$ cat src/rtl/multicycle_controller_if.sv
// Control bundle between the multicycle controller and its datapath.
// The controller (master) consumes instruction fields and ALU flags and drives the control lines.
interface multicycle_controller_if;
  logic [6:0] op;
  logic [2:0] funct3;
  logic       funct7b5;
  logic       zero;
  logic       lt;
  logic       ltu;

  logic       PCWrite;
  logic       AdrSrc;
  logic       MemWrite;
  logic       IRWrite;
  logic       RegWrite;
  logic [1:0] ResultSrc;
  logic [1:0] ALUSrcA;
  logic [1:0] ALUSrcB;
  logic [3:0] ALUControl;
  logic [2:0] ImmSrc;
  logic       instr_done;
  logic       illegal;

  modport master (
    input  op, funct3, funct7b5, zero, lt, ltu,
    output PCWrite, AdrSrc, MemWrite, IRWrite, RegWrite, ResultSrc,
           ALUSrcA, ALUSrcB, ALUControl, ImmSrc, instr_done, illegal
  );

  modport slave (
    output op, funct3, funct7b5, zero, lt, ltu,
    input  PCWrite, AdrSrc, MemWrite, IRWrite, RegWrite, ResultSrc,
           ALUSrcA, ALUSrcB, ALUControl, ImmSrc, instr_done, illegal
  );
endinterface

$ cat src/rtl/multicycle_controller.sv
// Main control FSM of the multicycle RV32I core: sequences each instruction
// through fetch/decode/execute/memory/writeback and drives datapath selects.
module multicycle_controller (
  input  logic                          clk,
  input  logic                          reset,
  multicycle_controller_if.master       bus
);

  typedef enum logic [3:0] {
    S_FETCH, S_DECODE, S_MEMADR, S_MEMREAD, S_MEMWB, S_MEMWRITE,
    S_EXECR, S_EXECI, S_LUI, S_AUIPC, S_JAL, S_JALR, S_JALR2,
    S_ALUWB, S_BRANCH, S_ILLEGAL
  } state_t;

  localparam logic [6:0] OP_LOAD   = 7'b0000011;
  localparam logic [6:0] OP_STORE  = 7'b0100011;
  localparam logic [6:0] OP_R      = 7'b0110011;
  localparam logic [6:0] OP_I      = 7'b0010011;
  localparam logic [6:0] OP_JAL    = 7'b1101111;
  localparam logic [6:0] OP_JALR   = 7'b1100111;
  localparam logic [6:0] OP_BRANCH = 7'b1100011;
  localparam logic [6:0] OP_LUI    = 7'b0110111;
  localparam logic [6:0] OP_AUIPC  = 7'b0010111;

  localparam logic [3:0] ALU_ADD  = 4'b0000;
  localparam logic [3:0] ALU_SUB  = 4'b0001;
  localparam logic [3:0] ALU_AND  = 4'b0010;
  localparam logic [3:0] ALU_OR   = 4'b0011;
  localparam logic [3:0] ALU_XOR  = 4'b0100;
  localparam logic [3:0] ALU_SLT  = 4'b0101;
  localparam logic [3:0] ALU_SLTU = 4'b0110;
  localparam logic [3:0] ALU_SLL  = 4'b0111;
  localparam logic [3:0] ALU_SRL  = 4'b1000;
  localparam logic [3:0] ALU_SRA  = 4'b1001;

  localparam logic [1:0] SRCA_PC    = 2'b00;
  localparam logic [1:0] SRCA_OLDPC = 2'b01;
  localparam logic [1:0] SRCA_RS1   = 2'b10;
  localparam logic [1:0] SRCA_ZERO  = 2'b11;
  localparam logic [1:0] SRCB_RS2   = 2'b00;
  localparam logic [1:0] SRCB_IMM   = 2'b01;
  localparam logic [1:0] SRCB_FOUR  = 2'b10;
  localparam logic [1:0] RES_ALUOUT = 2'b00;
  localparam logic [1:0] RES_DATA   = 2'b01;
  localparam logic [1:0] RES_ALURES = 2'b10;

  state_t state_q, state_d;

  // Only R-type honours funct7b5 for add/sub; shifts honour it in both forms.
  function automatic logic [3:0] funct_alu(input logic [2:0] f3, input logic f7b5,
                                           input logic is_r);
    case (f3)
      3'b000:  return (is_r && f7b5) ? ALU_SUB : ALU_ADD;
      3'b001:  return ALU_SLL;
      3'b010:  return ALU_SLT;
      3'b011:  return ALU_SLTU;
      3'b100:  return ALU_XOR;
      3'b101:  return f7b5 ? ALU_SRA : ALU_SRL;
      3'b110:  return ALU_OR;
      default: return ALU_AND;
    endcase
  endfunction

  function automatic logic branch_taken(input logic [2:0] f3, input logic z,
                                        input logic l, input logic lu);
    case (f3)
      3'b000:  return z;
      3'b001:  return !z;
      3'b100:  return l;
      3'b101:  return !l;
      3'b110:  return lu;
      3'b111:  return !lu;
      default: return 1'b0;
    endcase
  endfunction

  always_ff @(posedge clk) begin
    if (reset) state_q <= S_FETCH;
    else       state_q <= state_d;
  end

  always_comb begin
    case (bus.op)
      OP_STORE:         bus.ImmSrc = 3'b001;
      OP_BRANCH:        bus.ImmSrc = 3'b010;
      OP_JAL:           bus.ImmSrc = 3'b011;
      OP_LUI, OP_AUIPC: bus.ImmSrc = 3'b100;
      default:          bus.ImmSrc = 3'b000;
    endcase
  end

  always_comb begin
    state_d        = state_q;
    bus.PCWrite    = 1'b0;
    bus.AdrSrc     = 1'b0;
    bus.MemWrite   = 1'b0;
    bus.IRWrite    = 1'b0;
    bus.RegWrite   = 1'b0;
    bus.ResultSrc  = RES_ALUOUT;
    bus.ALUSrcA    = SRCA_PC;
    bus.ALUSrcB    = SRCB_RS2;
    bus.ALUControl = ALU_ADD;
    bus.instr_done = 1'b0;
    bus.illegal    = 1'b0;

    case (state_q)
      S_FETCH: begin
        bus.IRWrite   = 1'b1;
        bus.ALUSrcB   = SRCB_FOUR;
        bus.ResultSrc = RES_ALURES;
        bus.PCWrite   = 1'b1;
        state_d       = S_DECODE;
      end
      S_DECODE: begin
        bus.ALUSrcA = SRCA_OLDPC;
        bus.ALUSrcB = SRCB_IMM;
        case (bus.op)
          OP_LOAD, OP_STORE: state_d = S_MEMADR;
          OP_R:              state_d = S_EXECR;
          OP_I:              state_d = S_EXECI;
          OP_JAL:            state_d = S_JAL;
          OP_JALR:           state_d = S_JALR;
          OP_BRANCH:         state_d = (bus.funct3[2:1] == 2'b01) ? S_ILLEGAL : S_BRANCH;
          OP_LUI:            state_d = S_LUI;
          OP_AUIPC:          state_d = S_AUIPC;
          default:           state_d = S_ILLEGAL;
        endcase
      end
      S_MEMADR: begin
        bus.ALUSrcA = SRCA_RS1;
        bus.ALUSrcB = SRCB_IMM;
        state_d     = (bus.op == OP_LOAD) ? S_MEMREAD : S_MEMWRITE;
      end
      S_MEMREAD: begin
        bus.AdrSrc = 1'b1;
        state_d    = S_MEMWB;
      end
      S_MEMWB: begin
        bus.ResultSrc  = RES_DATA;
        bus.RegWrite   = 1'b1;
        bus.instr_done = 1'b1;
        state_d        = S_FETCH;
      end
      S_MEMWRITE: begin
        bus.AdrSrc     = 1'b1;
        bus.MemWrite   = 1'b1;
        bus.instr_done = 1'b1;
        state_d        = S_FETCH;
      end
      S_EXECR: begin
        bus.ALUSrcA    = SRCA_RS1;
        bus.ALUSrcB    = SRCB_RS2;
        bus.ALUControl = funct_alu(bus.funct3, bus.funct7b5, 1'b1);
        state_d        = S_ALUWB;
      end
      S_EXECI: begin
        bus.ALUSrcA    = SRCA_RS1;
        bus.ALUSrcB    = SRCB_IMM;
        bus.ALUControl = funct_alu(bus.funct3, bus.funct7b5, 1'b0);
        state_d        = S_ALUWB;
      end
      S_LUI: begin
        bus.ALUSrcA = SRCA_ZERO;
        bus.ALUSrcB = SRCB_IMM;
        state_d     = S_ALUWB;
      end
      S_AUIPC: begin
        bus.ALUSrcA = SRCA_OLDPC;
        bus.ALUSrcB = SRCB_IMM;
        state_d     = S_ALUWB;
      end
      S_JAL: begin
        // Target was computed into ALUOut during DECODE; ALU now forms the link.
        bus.PCWrite = 1'b1;
        bus.ALUSrcA = SRCA_OLDPC;
        bus.ALUSrcB = SRCB_FOUR;
        state_d     = S_ALUWB;
      end
      S_JALR: begin
        bus.ALUSrcA = SRCA_RS1;
        bus.ALUSrcB = SRCB_IMM;
        state_d     = S_JALR2;
      end
      S_JALR2: begin
        bus.PCWrite = 1'b1;
        bus.ALUSrcA = SRCA_OLDPC;
        bus.ALUSrcB = SRCB_FOUR;
        state_d     = S_ALUWB;
      end
      S_ALUWB: begin
        bus.RegWrite   = 1'b1;
        bus.instr_done = 1'b1;
        state_d        = S_FETCH;
      end
      S_BRANCH: begin
        bus.ALUSrcA    = SRCA_RS1;
        bus.ALUSrcB    = SRCB_RS2;
        bus.ALUControl = ALU_SUB;
        bus.PCWrite    = branch_taken(bus.funct3, bus.zero, bus.lt, bus.ltu);
        bus.instr_done = 1'b1;
        state_d        = S_FETCH;
      end
      default: begin
        bus.illegal = 1'b1;
        state_d     = S_ILLEGAL;
      end
    endcase

    // Reset suppresses every side effect and presents FETCH selects.
    if (reset) begin
      state_d        = S_FETCH;
      bus.PCWrite    = 1'b0;
      bus.AdrSrc     = 1'b0;
      bus.MemWrite   = 1'b0;
      bus.IRWrite    = 1'b0;
      bus.RegWrite   = 1'b0;
      bus.ResultSrc  = RES_ALURES;
      bus.ALUSrcA    = SRCA_PC;
      bus.ALUSrcB    = SRCB_FOUR;
      bus.ALUControl = ALU_ADD;
      bus.instr_done = 1'b0;
      bus.illegal    = 1'b0;
    end
  end

endmodule
$ cat src/flat_wrapper.sv
// flat-port wrapper written by rule: the top's interface ports become plain ports
module multicycle_controller_flat 
  (clk, reset, bus_op, bus_funct3, bus_funct7b5, bus_zero, bus_lt, bus_ltu, bus_PCWrite, bus_AdrSrc, bus_MemWrite, bus_IRWrite, bus_RegWrite, bus_ResultSrc, bus_ALUSrcA, bus_ALUSrcB, bus_ALUControl, bus_ImmSrc, bus_instr_done, bus_illegal);
  multicycle_controller_if bus_i ();
  input  logic clk;
  input  logic reset;
  input wire logic [$bits(bus_i.op)-1:0] bus_op;
  input wire logic [$bits(bus_i.funct3)-1:0] bus_funct3;
  input wire logic [$bits(bus_i.funct7b5)-1:0] bus_funct7b5;
  input wire logic [$bits(bus_i.zero)-1:0] bus_zero;
  input wire logic [$bits(bus_i.lt)-1:0] bus_lt;
  input wire logic [$bits(bus_i.ltu)-1:0] bus_ltu;
  output wire logic [$bits(bus_i.PCWrite)-1:0] bus_PCWrite;
  output wire logic [$bits(bus_i.AdrSrc)-1:0] bus_AdrSrc;
  output wire logic [$bits(bus_i.MemWrite)-1:0] bus_MemWrite;
  output wire logic [$bits(bus_i.IRWrite)-1:0] bus_IRWrite;
  output wire logic [$bits(bus_i.RegWrite)-1:0] bus_RegWrite;
  output wire logic [$bits(bus_i.ResultSrc)-1:0] bus_ResultSrc;
  output wire logic [$bits(bus_i.ALUSrcA)-1:0] bus_ALUSrcA;
  output wire logic [$bits(bus_i.ALUSrcB)-1:0] bus_ALUSrcB;
  output wire logic [$bits(bus_i.ALUControl)-1:0] bus_ALUControl;
  output wire logic [$bits(bus_i.ImmSrc)-1:0] bus_ImmSrc;
  output wire logic [$bits(bus_i.instr_done)-1:0] bus_instr_done;
  output wire logic [$bits(bus_i.illegal)-1:0] bus_illegal;
  assign bus_i.op = bus_op;
  assign bus_i.funct3 = bus_funct3;
  assign bus_i.funct7b5 = bus_funct7b5;
  assign bus_i.zero = bus_zero;
  assign bus_i.lt = bus_lt;
  assign bus_i.ltu = bus_ltu;
  assign bus_PCWrite = bus_i.PCWrite;
  assign bus_AdrSrc = bus_i.AdrSrc;
  assign bus_MemWrite = bus_i.MemWrite;
  assign bus_IRWrite = bus_i.IRWrite;
  assign bus_RegWrite = bus_i.RegWrite;
  assign bus_ResultSrc = bus_i.ResultSrc;
  assign bus_ALUSrcA = bus_i.ALUSrcA;
  assign bus_ALUSrcB = bus_i.ALUSrcB;
  assign bus_ALUControl = bus_i.ALUControl;
  assign bus_ImmSrc = bus_i.ImmSrc;
  assign bus_instr_done = bus_i.instr_done;
  assign bus_illegal = bus_i.illegal;
  multicycle_controller u_core (.clk(clk), .reset(reset), .bus(bus_i));
endmodule
$ cat config.mk
export PLATFORM = asap7
export DESIGN_NAME = multicycle_controller_flat
export DESIGN_NICKNAME = d
export VERILOG_FILES = /design/src/rtl/multicycle_controller_if.sv /design/src/rtl/multicycle_controller.sv /design/src/flat_wrapper.sv
export SDC_FILE = /design/constraint.sdc
export NUM_CORES = 1
export LEC_CHECK = 0
export BUFFER_PORTS_ARGS = -buffer_cell BUFx2_ASAP7_75t_R
export CAP_MARGIN = 20
export CORE_MARGIN = 1.2
export CORE_UTILIZATION = 40
export CORNER = TC
export CTS_CLUSTER_DIAMETER = 5
export CTS_CLUSTER_SIZE = 10
export DETAILED_ROUTE_END_ITERATION = 7
export GPL_ROUTABILITY_DRIVEN = 0
export PLACE_DENSITY = 0.67
export SLEW_MARGIN = 30
export SYNTH_ARGS = -nofsm -noshare
export SYNTH_HDL_FRONTEND = slang
export SYNTH_SLANG_ARGS = --single-unit
$ cat constraint.sdc
# times in ps, capacitances in fF
create_clock -name clk -period 470 [get_ports clk]
set_input_delay 47 -clock clk [delete_from_list [all_inputs] [get_ports clk]]
set_output_delay 47 -clock clk [all_outputs]
set_load 2 [all_outputs]
* After elaboration in Yosys (flattened, before gate mapping)
Index checks and enable logic that the tools add are counted.
Word-level totals: register bits 4, input bits 16, output and inout bits 20, logic and storage cells 80
Cells by class: equal/unequal tests 31, muxes and demuxes 32, reductions and logical operators 16
Operator list (number):
- $pmux W4 S7 | 3
- $pmux W4 S8 | 1
- $eq A4 B4 Y1 const B | 7
- $eq A7 B6 Y1 const B | 3
- $eq A7 B7 Y1 const B | 3
- $eq A4 B3 Y1 const B | 4
- $mux W1 | 16
- $reduce_or A15 Y1 | 1
- $eq A7 B5 Y1 const B | 2
- $eq A3 B3 Y1 const B | 4
- $pmux W3 S4 | 1
- $pmux W4 S3 | 1
- $reduce_or A6 Y1 | 2
- $eq A4 B2 Y1 const B | 2
- $pmux W2 S2 | 2
- $reduce_or A2 Y1 | 4
- $reduce_or A4 Y1 | 2
- $eq A7 B2 Y1 const B | 1
- $eq A3 B2 Y1 const B | 2
- $mux W2 | 3
- $pmux W1 S6 | 1
- $pmux W2 S3 | 1
- $reduce_or A5 Y1 | 1
- $eq A4 B1 Y1 const B | 1
- 9 further kinds | 11

* Depth between registers and ports, before layout
Gate-level depths: netlist (run 1).
depth after elaboration 4, depth in mapped cells 6

* Worst setup path after synthesis (run 1)
Ideal clock, no wire load.
path type reg2out, start reg u_core.state_q[2], end out bus_ALUControl[0], arrival time 211.0 ps, data required time 423.0 ps, slack 212.0 ps, cell stages (with the launch flop) 7, buffers on the path 1, cells stage by stage DFFHQNx1 > INVx1 > BUFx3 > AND5x1 > OA21x2 > AO21x1 > AO21x1
On the way: longest elaborated chain between the ends 3
RTL lines:
- start: declaration | RTL line multicycle_controller.sv:47 | state_t state_q, state_d;
- start signal: assignment | RTL line multicycle_controller.sv:79 | else state_q <= state_d;
- $eq A4 B4 Y1 or $eq A4 B3 Y1 (tied branches)
- $pmux W4 S3 * | RTL line multicycle_controller.sv:106 | case (state_q)
- $mux W4 * | RTL line multicycle_controller.sv:210 | if (reset) begin
- end: declaration | RTL line flat_wrapper.sv:21 | output wire logic [$bits(bus_i.ALUControl)-1:0] bus_ALUControl;
Mark *: on every way between the ends. The rest lies on a longest branch, timed or not.

* Worst setup path in the final report (run 1)
start reg u_core.state_q[1], end out bus_ALUControl[0]
Same word-level chain as after synthesis.

==> results_dict.tcl, run 1 <==
set metrics [dict create \
    run_status "complete, no violations" \
    postSynthCellCount 128 \
    dp.cells 192 \
    reg.largest.list "u_core.state_q: 4 flops" \
    detail_route.drc_violations 0 \
    cts-htree-levels 1 \
    cp_data_arrival_time_ps 320 \
    tritoncts "built" \
    start_util_pct 42.50 \
    port_buffers 35 \
    intPower_mw 0.1016 \
    grt_first_pass_wirelength_um 494 \
    finalCritPeriodShare_pct 77.99 \
    rsz0062_at_grt "false" \
    tightestPinTransition_ps 140.8 \
    count_of_final_max_slew_check_failures 0 \
    layout.filler_cells 193 \
    clk_latency_ps 34 \
    antenna_left 0 \
    dominantRegCellSynth "DFFHQNx1_ASAP7_75t_R" \
    cts-root-to-sink-buffers 2 \
    grt_remaining_overflow 0 \
    final_hold_slack_ps 41.03 \
    swShare_pct 43.44 \
    number_of_global_route_vias_before_repair 1121 \
    design.final.nets 173 \
    synth.largest_area_cell "AO21x1_ASAP7_75t_R" \
    clock_tree.root_cell "BUFx2_ASAP7_75t_R" \
    synth.top_cells.by_count "AO21x1_ASAP7_75t_R (19), AND2x2_ASAP7_75t_R (15), INVx1_ASAP7_75t_R (12)" \
    postSynthAreaPerCell_um2 0.1007 \
    power.share.clock_pct 5.8 \
    overall_routing_resource_usage_pct 5.377 \
    cap_violations 0 \
    grt_start_max_net_pins 19 \
    worst_ep_required_time_ps 423 \
    leakage_nw 13.70 \
    post_route_core_utilization_pct 52.26 \
    seqCellArea_um2 1.166 \
    ys_seq_elements 4 \
    timing.critical_path.from_type "register" \
    synth_top_cells_by_area "AO21x1_ASAP7_75t_R (13%), AND2x2_ASAP7_75t_R (10%), DFFHQNx1_ASAP7_75t_R (9.0%), OA21x2_ASAP7_75t_R (7.1%), AND3x1_ASAP7_75t_R (6.1%)" \
    final-hold-violation-count 0 \
    avgViaCountPerCell 6.169 \
    dieWidth_um 8.076 \
    finalClockSkew_ps 1.140 \
    cts_setup_buffers 0 \
    share_comb_of_total_power_pct 71.4 \
    synth-warning-count 1 \
    synthArstFlopShare_pct 0 \
    synth.most_common_cell "AO21x1_ASAP7_75t_R" \
    core_um2 30.33 \
    n_antenna_cell 0 \
    setup_tns_ps 0 \
    power.share.sequential_pct 22.8 \
    drive_gt1_share_pct 52.26 \
    synth.yosys.seq_area_share_pct 9.050 \
    crit_path_end_kind "output port" \
    num_io_pins 36 \
    die-height_um 8.076 \
    fin_crit_ps 366.6 \
    timing.final.setup_violations 0 \
    holdBufCountCts 0 \
    detailedRoute.firstPassIterationCount 2 \
    report.power.total_mw 0.1796 \
    via_count 1203 \
    mappedNetlistNets 144 \
    totalWireLength_um 291 \
    worst_path_fanout_max 16 \
    cts_made_buffers 3 \
    clock_sink_count 4 \
    timing_worst_setup_path_type "reg -> out" \
    worst_setup_hold_path_clk_slew_ps 10 \
    num_rows 20 \
    flip_flop_count_of_the_largest_register_after_layout 4 \
    post-synth-top-area-fraction_pct 12.90 \
    worst_slew_margin_rel_pct 55.99 \
    net-switching-power_mw 0.07800 \
    synth_area_um2 12.89 \
    design.die.area_um2 65.22 \
    stdcell_count 195 \
    routed_wire_length_per_instance_um 1.492 \
    max_clock_freq_mhz 2728 \
    worstHoldPathType "in -> reg" \
    max_flop_register "u_core.state_q" \
    post-dp-hpwl_um 236.5 \
    multi_input_comb_area_um2 10.16 \
    yosys.cell_types.count 29 \
    max-vdd-ir-drop_mv 6.806 \
    drt_iter0_drc 33 \
    cellPowerDensity_nw_per_um2 11330 \
    cts_resized 0 \
    syn2layout_area_growth_pct 22.96 \
]
[power groups by stage]
stage	Combinational, mW	Sequential, mW	Clock [mW]
4_1_cts	0.129	0.0409	0.0108
3_3_place_gp	0.128	0.0408	0
3_5_place_dp	0.128	0.0412	0
2_1_floorplan	0.130	0.0252	0
5_1_grt	0.135	0.0423	0.0114
6_report	0.128	0.0410	0.0104
[cell families (layout without fill, tap and decap cells)]
| family | Yosys count | count (layout) | synth area share [%] |
|---|---|---|---|
| DFF | 4 | 4 | 9.050 |
| buffers and inverters | 24 | 51 | 12.10 |
| xor gates and xnor gates | 6 | 6 | 7.466 |
| AOI/OAI and AO/OA | 37 | 37 | 28.73 |
| and+or+nand+nor | 55 | 55 | 40.61 |
| adders and majority gates | 2 | 2 | 2.036 |
[worst max-delay path: stages, from the launching register on]
cell and delay, ps:
DFFHQNx1_ASAP7_75t_R 102, INVx1_ASAP7_75t_R 56, AND5x1_ASAP7_75t_R 42, OA21x2_ASAP7_75t_R 23
AO21x1_ASAP7_75t_R 19, AO21x1_ASAP7_75t_R 20, BUFx2_ASAP7_75t_R 21
[stage by stage]
stage               area, µm²  setup slack (ps)
detailed placement      15.63             141.6
global placement        15.63             144.8
CTS                     15.85             103.1
global route            15.85             89.67
floorplan               12.89             212.0
finish                  15.85             103.4
[cells in the final DEF (no fill, tap or decap), types with 2 or more instances in the layout]
master | Yosys | routed
INVx1_ASAP7_75t_R | 12 | 12
MAJx2_ASAP7_75t_R | 2 | 2
XNOR2x2_ASAP7_75t_R | 4 | 4
OA21x2_ASAP7_75t_R | 9 | 9
AND3x1_ASAP7_75t_R | 9 | 9
AND4x2_ASAP7_75t_R | 2 | 2
BUFx2_ASAP7_75t_R | 7 | 38
NAND2x1_ASAP7_75t_R | 2 | 2
XOR2x2_ASAP7_75t_R | 2 | 2
AND2x2_ASAP7_75t_R | 15 | 15
OR3x1_ASAP7_75t_R | 2 | 2
AO32x1_ASAP7_75t_R | 3 | 3
AND5x1_ASAP7_75t_R | 2 | 2
OR4x1_ASAP7_75t_R | 7 | 7
AND4x1_ASAP7_75t_R | 5 | 5
AO21x1_ASAP7_75t_R | 19 | 19
OA211x2_ASAP7_75t_R | 3 | 3
NOR2x1_ASAP7_75t_R | 7 | 7
DFFHQNx1_ASAP7_75t_R | 4 | 4
[per-layer routing]
layer / global-route usage (%) / up-vias / routed length, µm / part of all wire [%]
M4: 1.984 / 15 / 25 / 8.6
M1: - / 512 / - / -
M5: 2.159 / 0 / 16 / 5.5
M6: 0 / 0 / 0 / 0
M2: 12.47 / 615 / 118 / 41
M7: 0 / - / 0 / 0
M3: 9.712 / 61 / 129 / 44
[path summary, 6_finish.rpt]
path / startpoint / slack, ps / endpoint / depth (start not counted)
setup / recovery: u_core.state_q[1]$_SDFF_PP0_ / 103 / bus_ALUControl[0] / 6
hold / removal: reset / 41 / u_core.state_q[1]$_SDFF_PP0_ / 2
setup reg to reg: u_core.state_q[3]$_SDFF_PP0_ / 157 / u_core.state_q[1]$_SDFF_PP0_ / 5
hold reg to reg: u_core.state_q[2]$_SDFF_PP0_ / 122 / u_core.state_q[3]$_SDFF_PP0_ / 2
[final cells by class]
class | instances | share of cell area, %
Sequential cell | 4 | 7.360
Multi-Input combinational cell | 100 | 64.12
Tap cell | 40 | 7.360
Timing Repair Buffer | 35 | 16.10
Inverter | 13 | 3.680
Clock buffer | 3 | 1.380
(Power assumes the default switching activity.)
==> run 2, diff against run 1 <==
- PLACE_DENSITY: 0.67 -> 0.69
- clock period: 470 -> 320 ps (I/O delays scaled with it)
==> results_dict.tcl, run 2 (synthesis gave the netlist of run 1 again) <==
set metrics [dict create \
    leakage_nw 14.25 \
    die-height_um 8.076 \
    final_common_cell "BUFx2_ASAP7_75t_R" \
    tritoncts "built" \
    final-hold-violation-count 0 \
    cts-root-to-sink-buffers 2 \
    design.die.area_um2 65.22 \
    totalWireLength_um 304 \
    overall_routing_resource_usage_pct 5.658 \
    swShare_pct 42.80 \
    share_comb_of_total_power_pct 82.9 \
    drt_iter0_drc 13 \
    timing_worst_setup_path_type "reg -> out" \
    dp.cells 196 \
    placement.cell_area_um2 15.98 \
    antenna_left 0 \
    max-vdd-ir-drop_mv 11.03 \
    tightestPinTransition_ps 89.44 \
    cts_made_buffers 3 \
    flip_flop_count_of_the_largest_register_after_layout 4 \
    detailroute.wirelength.m3_um 147 \
    syn2layout_area_growth_pct 25.68 \
    most-common-layout-cells "BUFx2_ASAP7_75t_R (38), AO21x1_ASAP7_75t_R (19), AND2x2_ASAP7_75t_R (15)" \
    highest_layer "M5" \
    max_flop_register "u_core.state_q" \
    final_area_um2 16.20 \
    number_of_global_route_vias_before_repair 1190 \
    cts_setup_buffers 0 \
    layout.filler_cells 196 \
    port_buffers 35 \
    multi_input_comb_area_um2 10.16 \
    via_count 1252 \
    cap_violations 0 \
    m4RoutedLength_um 25 \
    clock_sink_count 4 \
    design.final.nets 177 \
    net-switching-power_mw 0.1168 \
    detailedRoute.firstPassIterationCount 2 \
    detail_route.drc_violations 0 \
    worstHoldPathType "in -> reg" \
    crit_path_end_kind "output port" \
    seqCellArea_um2 1.166 \
    dp_worst_setup_slack_ps 71.05 \
    core_um2 30.33 \
    cts_resized 0 \
    worst_ep_required_time_ps 288 \
    clock_tree.root_cell "BUFx2_ASAP7_75t_R" \
    avgViaCountPerCell 6.291 \
    worst_slew_margin_rel_pct 72.05 \
    rsz0062_at_grt "false" \
    n_antenna_cell 0 \
    stdcell_count 199 \
    setup_tns_ps 0 \
    wirelength_m2_um 119 \
    num_rows 20 \
    max_clock_freq_mhz 3500 \
    post-dp-hpwl_um 241.7 \
    grt_first_pass_wirelength_um 509 \
    grt_remaining_overflow 0 \
    timing.critical_path.from_type "register" \
    cp_data_arrival_time_ps 254 \
    power.share.sequential_pct 11.5 \
    finalClockSkew_ps 1.568 \
    finalCritPeriodShare_pct 89.28 \
    reg.largest.list "u_core.state_q: 4 flops" \
    postLayoutSetupSlackWorst_ps 34.31 \
    power.share.clock_pct 5.6 \
    cellPowerDensity_nw_per_um2 16850 \
    intPower_mw 0.1561 \
    run_status "complete, no violations" \
    holdBufCountCts 0 \
    dieWidth_um 8.076 \
    routed_wire_length_per_instance_um 1.528 \
    cts-htree-levels 1 \
    grt_start_max_net_pins 19 \
    num_io_pins 36 \
    count_of_final_max_slew_check_failures 0 \
    fin_crit_ps 285.7 \
    worst_setup_hold_path_clk_slew_ps 10 \
    timing.final.setup_violations 0 \
    worst_path_fanout_max 11 \
    drive_gt1_share_pct 53.46 \
    clk_latency_ps 34 \
    start_util_pct 42.50 \
]
==> run 2: final timing paths <==
check | start | end | slack [ps] | cells after the start
hold reg to reg | u_core.state_q[2]$_SDFF_PP0_ | u_core.state_q[3]$_SDFF_PP0_ | 110 | 3
hold / removal | reset | u_core.state_q[1]$_SDFF_PP0_ | 25 | 2
setup / recovery | u_core.state_q[2]$_SDFF_PP0_ | bus_ALUControl[0] | 34 | 6
setup reg to reg | u_core.state_q[0]$_SDFF_PP0_ | u_core.state_q[1]$_SDFF_PP0_ | 79 | 6
==> run 2: layout make-up <==
cell class	count	share of cell area [%]
flip-flops and latches	4	7.201
repair buffers	39	17.91
well taps	40	7.201
inverters	13	3.600
clock buffers	3	1.350
multi-input cells	100	62.74
==> run 2: per-stage QoR <==
step / power (mW) / hold WS (ps) / util (%)
floorplan: 0.2282 / 52.30 / -
global placement: 0.2570 / 61.26 / 52.69
detailed placement: 0.2578 / 61.59 / 52.69
CTS: 0.2740 / 23.44 / 53.41
global route: 0.2860 / 23.19 / 53.41
finish: 0.2729 / 24.64 / 53.41
==> run 2: power groups by stage <==
stage	clock, mW	combinational, mW	sequential (mW)
detailed placement	0	0.226	0.0318
global route	0.0166	0.238	0.0317
global placement	0	0.225	0.0317
floorplan	0	0.191	0.0371
finish	0.0153	0.226	0.0313
CTS	0.0157	0.227	0.0314
==> run 2: critical path, cell delays in order, from the launching register on <==
cell and delay [ps]:
DFFHQNx1_ASAP7_75t_R 52, INVx1_ASAP7_75t_R 39, AND5x1_ASAP7_75t_R 49, OA21x2_ASAP7_75t_R 22, AO21x1_ASAP7_75t_R 18, AO21x1_ASAP7_75t_R 18, BUFx2_ASAP7_75t_R 21
==> run 2: per-layer routing <==
metal / up-vias / global-route usage (%)
M1: 520 / -
M2: 646 / 11.98
M3: 70 / 11.32
M4: 16 / 1.860
M5: 0 / 2.349
M6: 0 / 0
M7: - / 0
==> run 3, diff against run 2 <==
- REMOVE_ABC_BUFFERS: default -> 1
- SETUP_SLACK_MARGIN: default -> 30.0
==> results_dict.tcl, run 3 (synthesis gave the netlist of run 1 again) <==
set metrics [dict create \
    antenna_left 0 \
    holdBufCountCts 0 \
    design.die.area_um2 65.22 \
    share_comb_of_total_power_pct 79.0 \
    most-common-layout-cells "BUFx2_ASAP7_75t_R (38), AO21x1_ASAP7_75t_R (19), AND2x2_ASAP7_75t_R (15)" \
    core_um2 30.33 \
    port_buffers 35 \
    detailedRoute.firstPassIterationCount 4 \
    critical_path.top_delay_family "flip-flops" \
    flip_flop_count_of_the_largest_register_after_layout 4 \
    grt_remaining_overflow 0 \
    timing.final.setup_violations 0 \
    dp_worst_setup_slack_ps 46.45 \
    power.share.clock_pct 5.4 \
    overall_routing_resource_usage_pct 5.487 \
    run_status "complete, no violations" \
    worst_path_fanout_max 13 \
    grt_start_max_net_pins 15 \
    source_of_the_worst_hold_timing_path "reset" \
    design.final.nets 181 \
    cts-root-to-sink-buffers 2 \
    reg2reg_slack_ps 72 \
    final_common_cell "BUFx2_ASAP7_75t_R" \
    drive_gt1_share_pct 57.06 \
    seqCellArea_um2 1.196 \
    syn2layout_area_growth_pct 28.96 \
    num_rows 20 \
    max_flop_register "u_core.state_q" \
    cts-htree-levels 1 \
    dieWidth_um 8.076 \
    crit_path_end_kind "output port" \
    worstPathCellList "INVx3 -> OA21x2 -> AND4x2 -> OR3x2 -> BUFx2" \
    post_route_core_utilization_pct 54.81 \
    setup_tns_ps 0 \
    worst_r2r_endpoint "u_core.state_q[1]$_SDFF_PP0_" \
    tritoncts "built" \
    cp_data_arrival_time_ps 248 \
    swShare_pct 42.36 \
    n_antenna_cell 0 \
    clock_tree.root_cell "BUFx2_ASAP7_75t_R" \
    leakage_nw 15.13 \
    die-height_um 8.076 \
    hold_path_depth 2 \
    critPathMaxStageDelay_ps 76 \
    start_util_pct 42.50 \
    clock_sink_count 4 \
    layout.filler_cells 172 \
    destination_of_the_worst_hold_path "u_core.state_q[1]$_SDFF_PP0_" \
    cellPowerDensity_nw_per_um2 16980 \
    post-dp-hpwl_um 241.9 \
    num_io_pins 36 \
    power.share.sequential_pct 15.6 \
    tightestPinTransition_ps 65.31 \
    detail_route.drc_violations 0 \
    number_of_global_route_vias_before_repair 1191 \
    cap_violations 0 \
    max_clock_freq_mhz 3567 \
    finalClockSkew_ps 1.054 \
    net-switching-power_mw 0.1195 \
    cpMaxStageDelayCell "DFFHQNx1_ASAP7_75t_R" \
    grt_first_pass_wirelength_um 498 \
    worst_slew_margin_rel_pct 79.59 \
    rsz0062_at_grt "false" \
    multi_input_comb_area_um2 10.16 \
    finalCritPeriodShare_pct 87.61 \
    worst-path-buf-inv 2 \
    timing.rr.start "u_core.state_q[3]$_SDFF_PP0_" \
    rr_worst_depth 5 \
    via_count 1265 \
    avgViaCountPerCell 6.232 \
    final-hold-violation-count 0 \
    drt_iter0_drc 35 \
    clk_latency_ps 34 \
    reg.largest.list "u_core.state_q: 4 flops" \
    routed_wire_length_per_instance_um 1.458 \
    intPower_mw 0.1626 \
    worst_ep_required_time_ps 288 \
    count_of_final_max_slew_check_failures 0 \
    totalWireLength_um 296 \
    postLayoutSetupSlackWorst_ps 39.64 \
    worst_setup_hold_path_clk_slew_ps 10 \
    worstHoldPathType "in -> reg" \
    max-vdd-ir-drop_mv 9.810 \
    cts_made_buffers 3 \
    timing_worst_setup_path_type "reg -> out" \
    timing.critical_path.from_type "register" \
    fin_crit_ps 280.4 \
]
==> run 3: cell count changes in the layout (fill, tap and decap cells not counted), sizes merged <==
| cell | delta |
|---|---|
| BUF | +4 |
==> run 3: final cells by class <==
cell class	instances	share of cell area [%]
tap	40	7.018
clock buffer	3	1.316
sequential	4	7.193
multi-input combinational	100	61.14
timing repair buffer	43	19.56
inverter	13	3.772
==> run 3: how the worst max path moves through the flow <==
stage | start | endpoint | slack (ps) | depth (start not counted)
5_1_grt | u_core.state_q[1]$_SDFF_PP0_ | bus_ALUControl[0] | 31 | 6
2_1_floorplan | u_core.state_q[3]$_SDFF_PP0_ | u_core.state_q[1]$_SDFF_PP0_ | 30 | 5
3_5_place_dp | u_core.state_q[3]$_SDFF_PP0_ | u_core.state_q[1]$_SDFF_PP0_ | 46 | 5
3_3_place_gp | u_core.state_q[3]$_SDFF_PP0_ | u_core.state_q[1]$_SDFF_PP0_ | 51 | 5
6_report | u_core.state_q[3]$_SDFF_PP0_ | bus_instr_done | 40 | 5
4_1_cts | u_core.state_q[1]$_SDFF_PP0_ | bus_ALUControl[0] | 33 | 6
==> run 3: through the flow <==
step	total power [mW]	cell area (µm²)	std cells	hold slack, ps
floorplan	0.2097	11.91	117	28.06
detailed placement	0.2601	16.07	197	60.73
CTS	0.2770	16.33	200	23.40
global route	0.2955	16.62	203	23.15
finish	0.2822	16.62	203	22.35
global placement	0.2589	16.07	197	60.80
==> run 3: timing repair <==
| item | in CTS | in global routing |
|---|---|---|
| gates cloned | 0 | 0 |
| resized for setup | 3 | 2 |
| pin swaps | 0 | 0 |
| setup buffers | 0 | 3 |
| endpoints found under the setup margin | 7 | 6 |
==> run 3: power by group through the flow <==
stage	sequential (mW)	combinational, mW	clock (mW)
finish	0.0440	0.223	0.0154
global route	0.0449	0.234	0.0166
CTS	0.0439	0.218	0.0155
detailed placement	0.0429	0.217	0
global placement	0.0424	0.217	0
floorplan	0.0563	0.153	0
==> run 3: routing by layer <==
metal  track usage [%]  wire length (µm)  vias to the layer above
M7                   0                 0                        -
M6                   0                 0                        0
M5               2.032                13                        0
M4               1.860                26                       16
M3               10.18               138                       70
M2               12.71               118                      651
M1                   -                 -                      528
